### src/rtl/mem_stage_lsu.sv
// mem_stage_lsu: MEM stage of the 5-stage RV32 pipeline.
// Issues loads/stores on a valid/ready request channel, formats load data and
// drives the MEM/WB register; stalls upstream while memory is busy.
// Optional build macro MEM_MISALIGN_TRAP_EN: misaligned accesses raise a trap
// pulse (trap_valid/trap_addr) instead of issuing a request.
module mem_stage_lsu #(
  parameter int unsigned XLEN   = 32,
  parameter int unsigned RSP_TO = 0
) (
  input  logic            clk,
  input  logic            rst,
  input  logic [3:0]      mem_dm_en,
  input  logic            mem_mux_rd,
  input  logic            mem_regfile_en,
  input  logic [2:0]      mem_func3,
  input  logic [4:0]      mem_rd_index,
  input  logic [XLEN-1:0] mem_alu_result,
  input  logic [XLEN-1:0] mem_write_data,
  output logic            dm_req_valid,
  input  logic            dm_req_ready,
  output logic [XLEN-1:0] dm_req_addr,
  output logic [3:0]      dm_req_wstrb,
  output logic [XLEN-1:0] dm_req_wdata,
  input  logic            dm_rsp_valid,
  input  logic [XLEN-1:0] dm_rsp_rdata,
  output logic            stall_out,
  output logic            wb_regfile_en,
  output logic [4:0]      wb_rd_index,
  output logic [XLEN-1:0] wb_rd_data
`ifdef MEM_MISALIGN_TRAP_EN
  ,
  output logic            trap_valid,
  output logic [XLEN-1:0] trap_addr
`endif
);

  typedef enum logic [1:0] {IDLE, REQ, RSP} state_t;

  state_t          state;
  logic            is_store;
  logic            is_load;
  logic            mem_op;
  logic            rsp_timeout;
  logic [31:0]     rsp_cnt;
  logic [7:0]      byte_v;
  logic [15:0]     half_v;
  logic [XLEN-1:0] fmt_data;
`ifdef MEM_MISALIGN_TRAP_EN
  logic            misalign;
`endif

  // Operation classification and misalignment detection
  always_comb begin
    is_store = |mem_dm_en;
    is_load  = mem_mux_rd & mem_regfile_en & ~is_store;
`ifdef MEM_MISALIGN_TRAP_EN
    misalign = 1'b0;
    if (is_load | is_store) begin
      if (mem_func3[1:0] == 2'b01)
        misalign = mem_alu_result[0];
      else if (mem_func3[1:0] != 2'b00)
        misalign = |mem_alu_result[1:0];
    end
    mem_op = (is_load | is_store) & ~misalign;
`else
    mem_op = is_load | is_store;
`endif
    rsp_timeout = (RSP_TO != 0) && (rsp_cnt == RSP_TO - 1);
  end

  // Request fields are pure functions of the (frozen) EX/MEM inputs
  always_comb begin
    dm_req_addr  = {mem_alu_result[XLEN-1:2], 2'b00};
    dm_req_wstrb = is_store ? mem_dm_en : 4'b0000;
    dm_req_wdata = mem_write_data;
  end

  // Request valid and upstream stall per state; both forced low during reset
  always_comb begin
    dm_req_valid = 1'b0;
    stall_out    = 1'b0;
    if (!rst) begin
      case (state)
        IDLE: begin
          dm_req_valid = mem_op;
          stall_out    = mem_op & (is_load | ~dm_req_ready);
        end
        REQ: begin
          dm_req_valid = 1'b1;
          stall_out    = is_load | ~dm_req_ready;
        end
        RSP: stall_out = ~dm_rsp_valid & ~rsp_timeout;
        default: begin
          dm_req_valid = 1'b0;
          stall_out    = 1'b0;
        end
      endcase
    end
  end

  // Load formatting: byte lane by addr[1:0], halfword by addr[1]
  always_comb begin
    byte_v = dm_rsp_rdata[{mem_alu_result[1:0], 3'b000} +: 8];
    half_v = mem_alu_result[1] ? dm_rsp_rdata[31:16] : dm_rsp_rdata[15:0];
    case (mem_func3)
      3'b000:  fmt_data = {{(XLEN-8){byte_v[7]}}, byte_v};
      3'b001:  fmt_data = {{(XLEN-16){half_v[15]}}, half_v};
      3'b100:  fmt_data = {{(XLEN-8){1'b0}}, byte_v};
      3'b101:  fmt_data = {{(XLEN-16){1'b0}}, half_v};
      default: fmt_data = dm_rsp_rdata;
    endcase
  end

  // FSM plus MEM/WB register; write enable defaults low so every stalled
  // cycle writes a bubble and nothing retires twice
  always_ff @(posedge clk) begin
    if (rst) begin
      state         <= IDLE;
      wb_regfile_en <= 1'b0;
      wb_rd_index   <= '0;
      wb_rd_data    <= '0;
      rsp_cnt       <= '0;
`ifdef MEM_MISALIGN_TRAP_EN
      trap_valid    <= 1'b0;
      trap_addr     <= '0;
`endif
    end else begin
      wb_regfile_en <= 1'b0;
`ifdef MEM_MISALIGN_TRAP_EN
      trap_valid    <= 1'b0;
`endif
      case (state)
        IDLE: begin
          if (is_load | is_store) begin
`ifdef MEM_MISALIGN_TRAP_EN
            if (misalign) begin
              trap_valid <= 1'b1;
              trap_addr  <= mem_alu_result;
            end else
`endif
            if (dm_req_ready) begin
              state   <= is_load ? RSP : IDLE;
              rsp_cnt <= '0;
            end else begin
              state <= REQ;
            end
          end else begin
            wb_regfile_en <= mem_regfile_en;
            wb_rd_index   <= mem_rd_index;
            wb_rd_data    <= mem_alu_result;
          end
        end
        REQ: begin
          if (dm_req_ready) begin
            state   <= is_load ? RSP : IDLE;
            rsp_cnt <= '0;
          end
        end
        RSP: begin
          if (dm_rsp_valid) begin
            wb_regfile_en <= 1'b1;
            wb_rd_index   <= mem_rd_index;
            wb_rd_data    <= fmt_data;
            state         <= IDLE;
          end else if (rsp_timeout) begin
            state <= IDLE;
          end else begin
            rsp_cnt <= rsp_cnt + 32'd1;
          end
        end
        default: state <= IDLE;
      endcase
    end
  end

endmodule

### config.mk
export PLATFORM = ihp-sg13g2
export DESIGN_NAME = mem_stage_lsu
export DESIGN_NICKNAME = d
export VERILOG_FILES = /design/src/rtl/mem_stage_lsu.sv
export SDC_FILE = /design/constraint.sdc
export NUM_CORES = 1
export LEC_CHECK = 0
export BUFFER_PORTS_ARGS = -buffer_cell sg13g2_buf_2
export CORE_ASPECT_RATIO = 1.25
export CORE_MARGIN = 35
export CORE_UTILIZATION = 40
export CTS_BUF_LIST = sg13g2_buf_16
export DETAILED_ROUTE_END_ITERATION = 7
export PLACE_DENSITY = 0.88
export SLEW_MARGIN = 5
export SYNTH_ARGS = -nofsm -noshare
export SYNTH_HDL_FRONTEND = slang
export SYNTH_SLANG_ARGS = --single-unit
### constraint.sdc
create_clock -name clk -period 1.07 [get_ports clk]
set_input_delay 0.107 -clock clk [delete_from_list [all_inputs] [get_ports clk]]
set_output_delay 0.107 -clock clk [all_outputs]
set_load 0.02 [all_outputs]
-- Word level (Yosys, flattened, before mapping)
Cells that the tools add are included.
- output and inout bits: 108
- flip-flop bits (word level): 40
- logic and storage cells: 50
- bits of input ports: 114
- eq/ne operators: 9
- bitwise gates (word level): 8
- reduce and logical (&&, ||, !) cells: 6
- mux-type cells: 22
- shift-type cells: 1
- operator list (cell ; number):
    case mux 32 bit (4 select lines) ; 1
    2-to-1 mux 32 bit ; 2
    case mux 32 bit (2 select lines) ; 1
    variable part select 32 x 6 -> 8 bit ; 1
    2-to-1 mux 16 bit ; 1
    2-to-1 mux 2 bit ; 5
    2-to-1 mux 5 bit ; 2
    case mux 5 bit (2 select lines) ; 1
    != test 2 bit (second input constant) ; 4
    == test 3 bit (second input constant) ; 2
    case mux 2 bit (3 select lines) ; 1
    AND reduction 3 bit ; 2
    2-to-1 mux 1 bit ; 4
    2-to-1 mux 4 bit ; 1
    case mux 1 bit (2 select lines) ; 2
    OR reduction 4 bit ; 1
    AND 1 bit ; 3
    == test 3 x 1 -> 1 bit (second input constant) ; 1
    zero test 3 bit ; 1
    NOT 1 bit ; 3
    case mux 1 bit (3 select lines) ; 1
    == test 2 x 1 -> 1 bit (second input constant) ; 1
    == test 2 bit (second input constant) ; 1
    zero test 2 bit ; 1
    2 further kinds ; 3

-- Longest topological paths before layout
Gate-level depths: netlist (run 1).
- depth after elaboration: 7
- gate-level depth with buffers: 8
- mapped depth without buffers: 5

-- Least setup slack after synthesis (run 1)
OpenSTA, ideal clock, no wires.
- path kind: input to register
- start point: input mem_dm_en[2]
- end point: register wb_rd_data[30]
- buffers on the path: 3
- slack: 0.040 ns
- arrival time: 0.891 ns
- required time: 0.931 ns
- setup time: 0.139 ns
- stages on the path: 7
- path through: nor4_2 > and3_1 > buf_8 > nor2_2 > buf_8 > buf_8 > a221oi_1
- cells in the longest elaborated chain, start to end: 6
- ends and longest elaborated chain (element ; RTL line ; source):
    start, declared ; 12 ; input logic [3:0] mem_dm_en,
    OR reduction 4 bit (*) ; 54 ; is_store = |mem_dm_en;
    NOT 1 bit ; 55 ; is_load = mem_mux_rd & mem_regfile_en & ~is_store;
    AND 1 bit ; 55 ;
    OR 1 bit (*) ; 134 ; if (is_load | is_store) begin
    != test 2 bit (no source line) (*) ; - ;
    AND reduction 3 bit (no source line) (*) ; - ;
    end signal, assigned ; 150 ; wb_rd_data <= mem_alu_result;
    end signal, assigned ; 163 ; wb_rd_data <= fmt_data;
    end, declared ; 29 ; output logic [XLEN-1:0] wb_rd_data
Mark *: on every way between the ends. The rest lies on a longest branch, timed or not.
A chain may end at the register's enable or synchronous reset.

-- Final worst setup path (run 1)
- start point: register state[0]
- end point: register wb_rd_data[2]
- cells in the longest elaborated chain, start to end: 3
- elaborated cells on any way between the ends: 7
- those cells by class: 3 x eq/ne; 1 x mux; 3 x reduce/logical
- ends and longest elaborated chain (element ; RTL line ; source):
    start, declared ; 39 ; state_t state;
    start signal, assigned ; 142 ; state <= is_load ? RSP : IDLE;
    start signal, assigned ; 155 ; state <= is_load ? RSP : IDLE;
    == test 2 bit / zero test 2 bit (equally long branches) ; 132 ; case (state)
    != test 2 bit (no source line) / nonzero test 2 bit (equally long branches) ; - ;
    AND reduction 3 bit (no source line) ; - ;
Parallel ways exist; a longest one is shown, timed or not.

==> results of run 1 <==
## cell families after synthesis
group	share of synthesized area, %
other	0.282
buffers and inverters	17.4
AO/OA/AOI/OAI	24.0
flip-flops	38.0
multiplexers	2.53
AND/OR/NAND/NOR	17.8
## power groups by stage
stage / clock network, W / logic (W) / registers [W]
after floorplan: 0 / 0.000314 / 0.00211
after global placement: 0 / 0.000502 / 0.00209
after detailed placement: 0 / 0.000514 / 0.00209
after CTS: 0.00174 / 0.000518 / 0.00208
after global routing: 0.00179 / 0.000568 / 0.00208
final: 0.00172 / 0.000523 / 0.00208
## worst max-delay path, stage by stage (launching register included)
cell and delay, ps:
dfrbpq_2 190, nand2b_1 110, buf_1 150, buf_1 130
a21o_1 130, a221oi_1 130, o21ai_1 100
## synthesized netlist by cell type, drive strengths merged
| cell | n |
|---|---|
| buf | 93 |
| tielo | 1 |
| nand3b | 1 |
| nor4 | 2 |
| mux2 | 3 |
| a22oi | 6 |
| nand2 | 37 |
| nor2 | 10 |
| mux4 | 2 |
| or3 | 2 |
| tiehi | 1 |
| a21o | 15 |
| or2 | 6 |
| and3 | 2 |
| inv | 24 |
| nand3 | 17 |
| a21oi | 30 |
| and2 | 7 |
| nand2b | 9 |
| o21ai | 39 |
| nor2b | 7 |
| nand4 | 3 |
| dfrbpq | 40 |
| nor3 | 3 |
| a221oi | 24 |
## stage by stage
stage	hold WS (ps)	cells	setup slack, ps
after CTS	101	552	5.09
after global placement	214	543	-86.2
final	109	557	5.30
after global routing	92.2	557	-29.7
after detailed placement	214	543	-130
after floorplan	217	424	40.1
## layout make-up
class	count	area (sq um)	share of cell area (%)
inverters	24	131	1.85
flip-flops and latches	40	1960	27.7
clock buffers	9	408	5.77
multi-input cells	225	2300	32.5
tie cells	42	305	4.31
repair buffers	217	1970	27.8
## repair_timing
item / 4_1_cts / 5_1_grt
setup endpoints to repair: 28 / 28
gates cloned: 0 / 0
hold buffers: 0 / 0
pin swaps: 1 / 2
setup buffers: 0 / 5
resized for setup: 4 / 7
## metal layers
layer	track usage, %	vias up	share of wire, %
Metal5	0	-	0.20
Metal1	-	1600	-
Metal4	0.220	2	4.5
Metal3	11.4	125	45
Metal2	16.8	1442	50
## flip-flops by register name (all words and copies together) (netlist names)
| register | flops |
|---|---|
| wb_rd_index | 5 |
| wb_regfile_en | 1 |
| state | 2 |
| wb_rd_data | 32 |
## worst paths after layout
path                                                 start                         end  slack, ps
worst min-delay path                                   rst       state[1]$_SDFFE_PP0P_        110
worst max register to register       state[0]$_SDFFE_PP0P_  wb_rd_data[2]$_SDFFE_PP0P_          5
worst min register to register  wb_rd_data[8]$_SDFFE_PP0P_  wb_rd_data[8]$_SDFFE_PP0P_        290
worst max-delay path                 state[0]$_SDFFE_PP0P_  wb_rd_data[2]$_SDFFE_PP0P_          5
==> out/results.tsv, run 1 <==
stage	metric	value	unit
outcome	status	finished clean	
final_layout	post-layout util	57.8	%
pwr	Seq pwr share	48.2	%
clocking	number of buffers created by CTS	9	
final_layout	Antenna diodes	0	
sta	final setup skew	6.18	ps
grt	gr ovfl total	0	
critical_path	startpoint types	flip-flop	
clocking	Root Buffer	buf_16	
sta	total negative slack	0	ps
pwr	Power Internal	0.00352	W
hold_path	Hold Crit Class	in2reg	
yosys	Yosys top cell area share	38.0	%
grt	largest net degree at the start of global routing	9	
clocking	Clock transition at path regs	20	ps
clocking	Max Root-Sink Buffers	2	
clocking	Clk Latency, worst-skew pair	160	ps
pwr	worst-case vdd ir drop	0.00815	V
place	GP Congestion	0.598	
sta	Final Hold Vio Count	0	
grt	Global Route Usage Sum	6.98	%
final_layout	final net count	673	
floorplanning	n_taps	0	
yosys	Cells after Synth	384	
pwr	Psw	0.000801	W
pwr	PD cells	610	nW/um^2
final_layout	area delta synth->final	37.3	%
sta	unrepaired setup endpoints after global routing	yes	
final_layout	commonest non-fill, non-tap cell in the layout	buf_2	
critical_path	CP Class	reg2reg	
final_layout	post-route cell area	7080	sq um
floorplanning	# IOs	222	
final_layout	commonest non-fill, non-tap cells in the layout	165 x buf_2, 45 x buf_1, 40 x tiehi, 39 x o21ai_1, 38 x dfrbpq_1	
final_layout	Fill cells	695	
place	Port Buffers	155	
critical_path	Worst Path Arrival	1100	ps
clocking	Sink Count	40	
run	maxcap violations	0	
hold_path	WHS Path Cells	2	
sta	max-fanout violation count	0	
sta	post-layout min period	1060	ps
place	Post-DP HPWL	15.8	mm
route	drt drc	0	
pwr	switching portion of total power	18.5	%
yosys	syn avg cell area	13.4	sq um
pwr	P_leak	366	nW
route	Detailed Route WL	18.2	mm
critical_path	reg2reg path depth	6	
grt	vias in the first global route	3183	
yosys	Yosys warnings	1	
floorplanning	initial core utilization	42.1	%
floorplanning	Site Rows	32	
grt	first-pass GRT wire length	25.0	mm
route	Initial DRT Pass Iterations	4	
yosys	sequential fraction of the synthesis area	38.0	%
floorplanning	die area	33800	sq um
yosys	Yosys top cell by area	dfrbpq_1	
grt	antenna violations before repair	0	
route	Vias/cell	5.69	
yosys	post-synth cell types	31	
critical_path	critical-path maximum fanout	7	
sta	Final period util	99.5	%
route	average wire per standard cell	32.6	um
clocking	htree depth	3	
route	Starting DRT DRC Count	130	
sta	slew margin rel.	91.0	%
route	Metal3 wire length	8.23	mm
pwr	combinational fraction of design power	12.1	%
route	Via Count	3169	
pwr	Design Power	0.00432	W
sta	Worst Max-Slew Pin Slew	225	ps
route	DRT Metal2 WL	9.08	mm
yosys	synthesized flop and latch total	40	
route	post-route antenna net violation count	0	
place	Placed Area	6600	sq um
pwr	Clk network pwr share	39.7	%
floorplanning	die height	197	um
floorplanning	Core Area	12300	sq um
sta	# setup viols final	0	
route	Metal4 WL	815	um
critical_path	Worst Path Required	1110	ps
floorplanning	Die X	172	um
yosys	Post-Synthesis Cell Area	5160	sq um
clocking	CTS tree	built	
final_layout	share of cells above drive strength 1	34.3	%
yosys	synth top area cells	dfrbpq_1 38%, buf_1 12%, o21ai_1 6.9%	
sta	Max Clock Freq	939	MHz
critical_path	Worst setup EP type	flip-flop	
sta	Max Slew Vio Count	0	
No activity file was read; power rests on OpenSTA's default activity.
==> run 2, diff against run 1 <==
==> config.mk (replaced) <==
export PLATFORM = ihp-sg13g2
export DESIGN_NAME = mem_stage_lsu
export DESIGN_NICKNAME = d
export VERILOG_FILES = /design/src/rtl/mem_stage_lsu.sv
export SDC_FILE = /design/constraint.sdc
export NUM_CORES = 1
export LEC_CHECK = 0
export CORE_ASPECT_RATIO = 1.25
export CORE_UTILIZATION = 55
export CTS_BUF_LIST = sg13g2_buf_16
export DETAILED_ROUTE_END_ITERATION = 7
export DONT_BUFFER_PORTS = 1
export PLACE_DENSITY = 0.84
export SLEW_MARGIN = 5
export SYNTH_ARGS = -nofsm -noshare
export SYNTH_HDL_FRONTEND = slang
export SYNTH_SLANG_ARGS = --single-unit
==> run 2 against run 1 <==
Compared with the run above: cell count is 30% lower; flip-flop and latch count unchanged; sequential power about the same; wire length decreased by 31%; global-route usage increased by 2.8 points; critical path depth did not move; die area is 48% lower; combinational power is 55% lower; first-iteration DRC count up 62%; clock power barely moved; largest cell class unchanged; worst hold slack got worse by 52 ps; critical endpoint is now wb_rd_data[22]$_SDFFE_PP0P_.
==> out/results.tsv, run 2 (synthesized netlist as in run 1, its figures left out) <==
stage	metric	value	unit
pwr	worst-case vdd ir drop	0.00967	V
grt	vias in the first global route	2579	
route	drt drc	0	
floorplanning	die area	17400	sq um
critical_path	CP Class	reg2reg	
sta	Max Clock Freq	938	MHz
pwr	Psw	0.000633	W
route	post-route antenna net violation count	0	
critical_path	Worst setup EP type	flip-flop	
sta	Final Hold Vio Count	0	
hold_path	hold path endpoint	wb_rd_index[4]$_SDFFE_PP0P_	
critical_path	slowest cell delay on critical path	190	ps
floorplanning	Die X	122	um
clocking	Clock transition at path regs	20	ps
final_layout	number of flip-flops in the largest register	32	
route	Via Count	2589	
floorplanning	Core Area	9090	sq um
sta	Worst Max-Slew Pin Slew	219	ps
floorplanning	n_taps	0	
final_layout	Fill cells	468	
final_layout	Antenna diodes	0	
critical_path	WP buf/inv	2	
critical_path	Worst Path Required	1080	ps
grt	antenna violations before repair	0	
floorplanning	Site Rows	28	
pwr	Power Internal	0.00340	W
final_layout	final net count	507	
sta	Max Slew Vio Count	0	
critical_path	Top delay family on crit path	simple AND/OR/NAND/NOR gates	
hold_path	WHS Path Cells	2	
sta	slew margin rel.	91.3	%
grt	largest net degree at the start of global routing	36	
floorplanning	initial core utilization	56.7	%
grt	gr ovfl total	0	
critical_path	critical path's slowest cell	dfrbpq_2	
pwr	P_leak	247	nW
clocking	number of buffers created by CTS	9	
place	Port Buffers	0	
clocking	Clk Latency, worst-skew pair	160	ps
clocking	Sink Count	40	
pwr	Seq pwr share	52.1	%
place	Post-DP HPWL	10.3	mm
pwr	combinational fraction of design power	5.8	%
final_layout	FF+latch area	1960	sq um
route	DRT Metal2 WL	6.09	mm
critical_path	worst flop-to-flop path startpoint	state[0]$_SDFFE_PP0P_	
sta	post-layout min period	1070	ps
sta	total negative slack	0	ps
pwr	Clk network pwr share	42.0	%
sta	# setup viols final	0	
pwr	switching portion of total power	15.7	%
final_layout	footprint of the multi-input gates	2310	sq um
critical_path	startpoint types	flip-flop	
clocking	Max Root-Sink Buffers	2	
floorplanning	# IOs	222	
final_layout	biggest regs	wb_rd_data: 32 flops, wb_rd_index: 5 flops, state: 2 flops	
critical_path	CP Cell Sequence	nand2b_1 -> nor2_1 -> nor2_2 -> buf_1 -> buf_4 -> a221oi_1	
critical_path	r2r setup slk	4	ps
grt	first-pass GRT wire length	18.1	mm
critical_path	Worst Path Arrival	1070	ps
final_layout	Largest Register	wb_rd_data	
final_layout	post-route cell area	5700	sq um
floorplanning	die height	143	um
hold_path	Min-Delay Startpoint	mem_rd_index[4]	
sta	max-fanout violation count	0	
clocking	CTS tree	built	
route	Detailed Route WL	12.6	mm
place	Placed Area	5060	sq um
final_layout	area delta synth->final	10.5	%
outcome	status	finished clean	
route	Starting DRT DRC Count	211	
critical_path	FF-to-FF End	wb_rd_data[22]$_SDFFE_PP0P_	
final_layout	commonest non-fill, non-tap cells in the layout	40 x tiehi, 39 x o21ai_1, 38 x dfrbpq_1, 36 x nand2_1, 25 x a21oi_1	
hold_path	Hold Crit Class	in2reg	
critical_path	critical-path maximum fanout	8	
clocking	Root Buffer	buf_16	
pwr	PD cells	708	nW/um^2
run	maxcap violations	0	
clocking	htree depth	3	
place	GP Congestion	0.529	
route	Metal4 WL	1.00	mm
sta	final setup skew	1.51	ps
grt	Global Route Usage Sum	9.82	%
route	Initial DRT Pass Iterations	4	
sta	unrepaired setup endpoints after global routing	yes	
route	average wire per standard cell	32.1	um
final_layout	share of cells above drive strength 1	11.3	%
sta	Final period util	99.6	%
final_layout	commonest non-fill, non-tap cell in the layout	tiehi	
route	Vias/cell	6.62	
critical_path	reg2reg path depth	6	
route	Metal3 wire length	5.47	mm
## run 2: metrics by stage
| stage | total power [W] | utilization (%) | hold slack [ps] | setup slack, ps | cells |
|---|---|---|---|---|---|
| 3_3_place_gp | 0.00232 | 55.6 | 169 | -3.19 | 368 |
| 4_1_cts | 0.00404 | 61.0 | 0.362 | 3.24 | 382 |
| 6_report | 0.00403 | 62.6 | 57.7 | 4.01 | 391 |
| 2_1_floorplan | 0.00242 | - | 217 | 40.1 | 424 |
| 3_5_place_dp | 0.00232 | 55.6 | 170 | -86.7 | 368 |
| 5_1_grt | 0.00414 | 62.6 | 48.7 | -12.9 | 391 |
## run 2: routing by layer
metal | track usage [%] | vias to the layer above | part of all wire [%]
Metal4 | 1.05 | 0 | 8.0
Metal2 | 24.2 | 1189 | 48
Metal3 | 15.1 | 135 | 44
Metal5 | 0 | - | 0
Metal1 | - | 1265 | -
## run 2: worst reg2reg max path: stages (launching register included)
cell,delay [ps]
dfrbpq_2,190
nand2b_1,110
nor2_1,130
nor2_2,120
buf_1,100
buf_4,100
a221oi_1,170
## run 2: how the worst max path moves through the flow
| stage | start | to | slack, ps | cells after the start |
|---|---|---|---|---|
| after floorplan | mem_dm_en[2] | wb_rd_data[30]$_SDFFE_PP0P_ | 40 | 7 |
| after global routing | state[1]$_SDFFE_PP0P_ | wb_rd_data[6]$_SDFFE_PP0P_ | -10 | 8 |
| after global placement | mem_dm_en[2] | wb_rd_data[9]$_SDFFE_PP0P_ | -3 | 6 |
| after CTS | state[1]$_SDFFE_PP0P_ | wb_rd_data[8]$_SDFFE_PP0P_ | 3 | 7 |
| final | state[0]$_SDFFE_PP0P_ | wb_rd_data[22]$_SDFFE_PP0P_ | 4 | 6 |
| after detailed placement | mem_dm_en[2] | wb_rd_data[20]$_SDFFE_PP0P_ | -90 | 5 |
## run 2: area by class of cell
type / count / share of cell area (%)
Multi-Input combinational cell: 225 / 40.6
Sequential cell: 40 / 34.5
Timing Repair Buffer: 51 / 10.1
Clock buffer: 9 / 7.17
Tie cell: 42 / 5.35
Inverter: 24 / 2.29
## run 2: power groups by stage
stage / clock network [W] / logic [W] / registers (W)
5_1_grt: 0.00178 / 0.000259 / 0.00210
2_1_floorplan: 0 / 0.000314 / 0.00211
6_report: 0.00170 / 0.000235 / 0.00210
3_5_place_dp: 0 / 0.000204 / 0.00212
4_1_cts: 0.00172 / 0.000215 / 0.00210
3_3_place_gp: 0 / 0.000200 / 0.00212
## run 2: timing repair
| action | CTS | global route |
|---|---|---|
| hold buffers | 3 | 2 |
| endpoints found under the setup margin | 11 | 36 |
| pin swaps | 2 | 4 |
| setup buffers | 2 | 7 |
| resized for setup | 4 | 19 |
| endpoints found under the hold margin | 1 | 6 |
==> run 3, diff against run 2 <==
--- a/config.mk
+++ b/config.mk
@@ -10,7 +10,7 @@
 export CTS_BUF_LIST = sg13g2_buf_16
 export DETAILED_ROUTE_END_ITERATION = 7
 export DONT_BUFFER_PORTS = 1
-export PLACE_DENSITY = 0.84
+export PLACE_DENSITY = 0.75
 export SLEW_MARGIN = 5
 export SYNTH_ARGS = -nofsm -noshare
 export SYNTH_HDL_FRONTEND = slang
==> run 3 against run 2 <==
Compared with the run above: fmax grew 4.8%; non-clock buffer count shrank 5; cell count shrank 1.3%; wire length shrank 0.88%; flip-flop and latch count is the same; worst setup slack gained 48 ps; via count shrank 4.0%; largest cell class unchanged; highest routed layer unchanged.
==> out/results.tsv, run 3 (synthesized netlist as in run 1, its figures left out) <==
stage	metric	value	unit
outcome	status	finished clean	
clocking	number of buffers created by CTS	9	
final_layout	biggest regs	wb_rd_data: 32 flops, wb_rd_index: 5 flops, state: 2 flops	
critical_path	Worst setup EP type	flip-flop	
hold_path	WHS Path Cells	1	
sta	# setup viols final	0	
critical_path	most used cell, CP	buf_1	
grt	largest net degree at the start of global routing	36	
critical_path	CP Class	reg2reg	
pwr	switching portion of total power	15.7	%
pwr	worst-case vdd ir drop	0.00526	V
pwr	Psw	0.000633	W
route	DRT Metal2 WL	6.88	mm
final_layout	post-route insts no fill	386	
final_layout	Antenna diodes	0	
floorplanning	die height	143	um
floorplanning	Site Rows	28	
pwr	P_leak	247	nW
critical_path	Worst Path Required	1100	ps
sta	final setup skew	3.55	ps
sta	max-fanout violation count	0	
critical_path	FF-to-FF End	wb_rd_data[28]$_SDFFE_PP0P_	
run	maxcap violations	0	
floorplanning	initial core utilization	56.7	%
pwr	Clk network pwr share	42.0	%
route	drt drc	0	
final_layout	area delta synth->final	10.2	%
pwr	Power Internal	0.00340	W
clocking	Clk Latency, worst-skew pair	160	ps
hold_path	hold path endpoint	wb_rd_data[7]$_SDFFE_PP0P_	
route	Metal3 wire length	5.14	mm
critical_path	startpoint types	flip-flop	
critical_path	slowest cell delay on critical path	190	ps
place	DP Cell Count	367	
final_layout	share of cells above drive strength 1	11.9	%
sta	Final Hold Vio Count	0	
final_layout	commonest non-fill, non-tap cells in the layout	40 x tiehi, 39 x o21ai_1, 38 x dfrbpq_1, 35 x nand2_1, 27 x a21oi_1	
clocking	htree depth	3	
pwr	Design Power	0.00403	W
critical_path	reg2reg path depth	7	
final_layout	final net count	502	
grt	vias in the first global route	2488	
final_layout	commonest non-fill, non-tap cell in the layout	tiehi	
sta	Max Slew Vio Count	0	
final_layout	post-layout util	62.5	%
hold_path	Hold Crit Class	in2reg	
clocking	Clock transition at path regs	20	ps
route	Initial DRT Pass Iterations	4	
pwr	combinational fraction of design power	5.9	%
place	Port Buffers	0	
floorplanning	die area	17400	sq um
critical_path	r2r setup slk	50	ps
clocking	Max Root-Sink Buffers	2	
grt	Global Route Usage Sum	9.79	%
sta	unrepaired setup endpoints after global routing	yes	
critical_path	Worst Path Arrival	1050	ps
pwr	Seq pwr share	52.1	%
sta	Max Clock Freq	983	MHz
sta	post-layout min period	1020	ps
critical_path	CP Cell Sequence	buf_1 -> nor2b_2 -> nand2_1 -> buf_1 -> a21oi_2 -> buf_2 -> a221oi_1	
route	Detailed Route WL	12.4	mm
grt	gr ovfl total	0	
route	Starting DRT DRC Count	178	
grt	first-pass GRT wire length	18.0	mm
sta	Final period util	95.1	%
place	GP Congestion	0.536	
floorplanning	n_taps	0	
floorplanning	Core Area	9090	sq um
clocking	CTS tree	built	
route	Via Count	2485	
grt	antenna violations before repair	0	
sta	Worst Max-Slew Pin Slew	214	ps
route	post-route antenna net violation count	0	
sta	slew margin rel.	91.5	%
final_layout	Fill cells	476	
critical_path	critical path's slowest cell	dfrbpq_2	
clocking	Sink Count	40	
floorplanning	# IOs	222	
hold_path	Min-Delay Startpoint	rst	
place	Post-DP HPWL	10.1	mm
floorplanning	Die X	122	um
critical_path	worst flop-to-flop path startpoint	state[0]$_SDFFE_PP0P_	
route	Metal4 WL	426	um
route	Vias/cell	6.44	
clocking	Root Buffer	buf_16	
final_layout	Largest Register	wb_rd_data	
final_layout	number of flip-flops in the largest register	32	
pwr	PD cells	710	nW/um^2
critical_path	critical-path maximum fanout	8	
route	average wire per standard cell	32.2	um
-- run 3: cell types whose count changed in the layout (fill, tap and decap cells not counted), moves of 2 or more --
cell     delta
a21oi_1     +2
a21oi_2     -2
buf_1       -6
buf_2       -3
buf_4       +3
buf_8       +3
-- run 3: what timing repair did --
action                     4_1_cts  5_1_grt
resized for setup                4       21
setup endpoints to repair       16       39
setup buffers                    4        3
hold buffers                     3        1
hold endpoints to repair         1        2
pin swaps                        1        5
-- run 3: critical path: cells and delay by family, from the launching register on --
family | cells | cell delay (ps)
AO/OA/AOI/OAI | 2 | 170
flip-flops | 1 | 190
AND/OR/NAND/NOR | 2 | 200
buffers and inverters | 3 | 320
-- run 3: power groups by stage --
stage / Clock [W] / Combinational, W / Sequential [W]
after floorplan: 0 / 0.000314 / 0.00211
after global placement: 0 / 0.000203 / 0.00212
after detailed placement: 0 / 0.000207 / 0.00212
after CTS: 0.00172 / 0.000219 / 0.00210
after global routing: 0.00178 / 0.000261 / 0.00211
final: 0.00170 / 0.000236 / 0.00210
-- run 3: area by class of cell --
type                       instances  area (sq um)  share of cell area [%]
clock buffer                       9           408                    7.19
inverter                          24           131                    2.30
multi-input combinational        225          2320                    40.8
sequential                        40          1960                    34.6
tie                               42           305                    5.37
timing repair buffer              46           559                    9.84
-- run 3: worst max-delay path by stage --
stage                                             end  depth (start not counted)             startpoint
after floorplan           wb_rd_data[30]$_SDFFE_PP0P_                          7           mem_dm_en[2]
after global placement    wb_rd_data[12]$_SDFFE_PP0P_                          6           mem_dm_en[2]
after detailed placement  wb_rd_data[23]$_SDFFE_PP0P_                          5           mem_dm_en[2]
after CTS                  wb_rd_data[1]$_SDFFE_PP0P_                          5  state[0]$_SDFFE_PP0P_
after global routing       wb_rd_data[9]$_SDFFE_PP0P_                          7  state[0]$_SDFFE_PP0P_
final                     wb_rd_data[28]$_SDFFE_PP0P_                          7  state[0]$_SDFFE_PP0P_
-- run 3: per-stage QoR --
| step | setup TNS (ps) | instance area (sq um) | hold WS, ps | setup slack, ps |
|---|---|---|---|---|
| 2_1_floorplan | 0 | 5450 | 217 | 40.1 |
| 3_3_place_gp | 0 | 5040 | 168 | 1.65 |
| 3_5_place_dp | -136 | 5040 | 171 | -24.9 |
| 4_1_cts | 0 | 5550 | 1.47 | 2.02 |
| 5_1_grt | -93.4 | 5680 | 11.6 | -24.1 |
| 6_report | 0 | 5680 | 5.83 | 52.4 |
-- run 3: per-layer routing --
metal   track usage (%)  share of wire [%]  vias up
Metal1                -                  -     1259
Metal2             26.0                 55     1134
Metal3             14.0                 41       92
Metal4            0.540                3.4        0
Metal5                0                  0        -
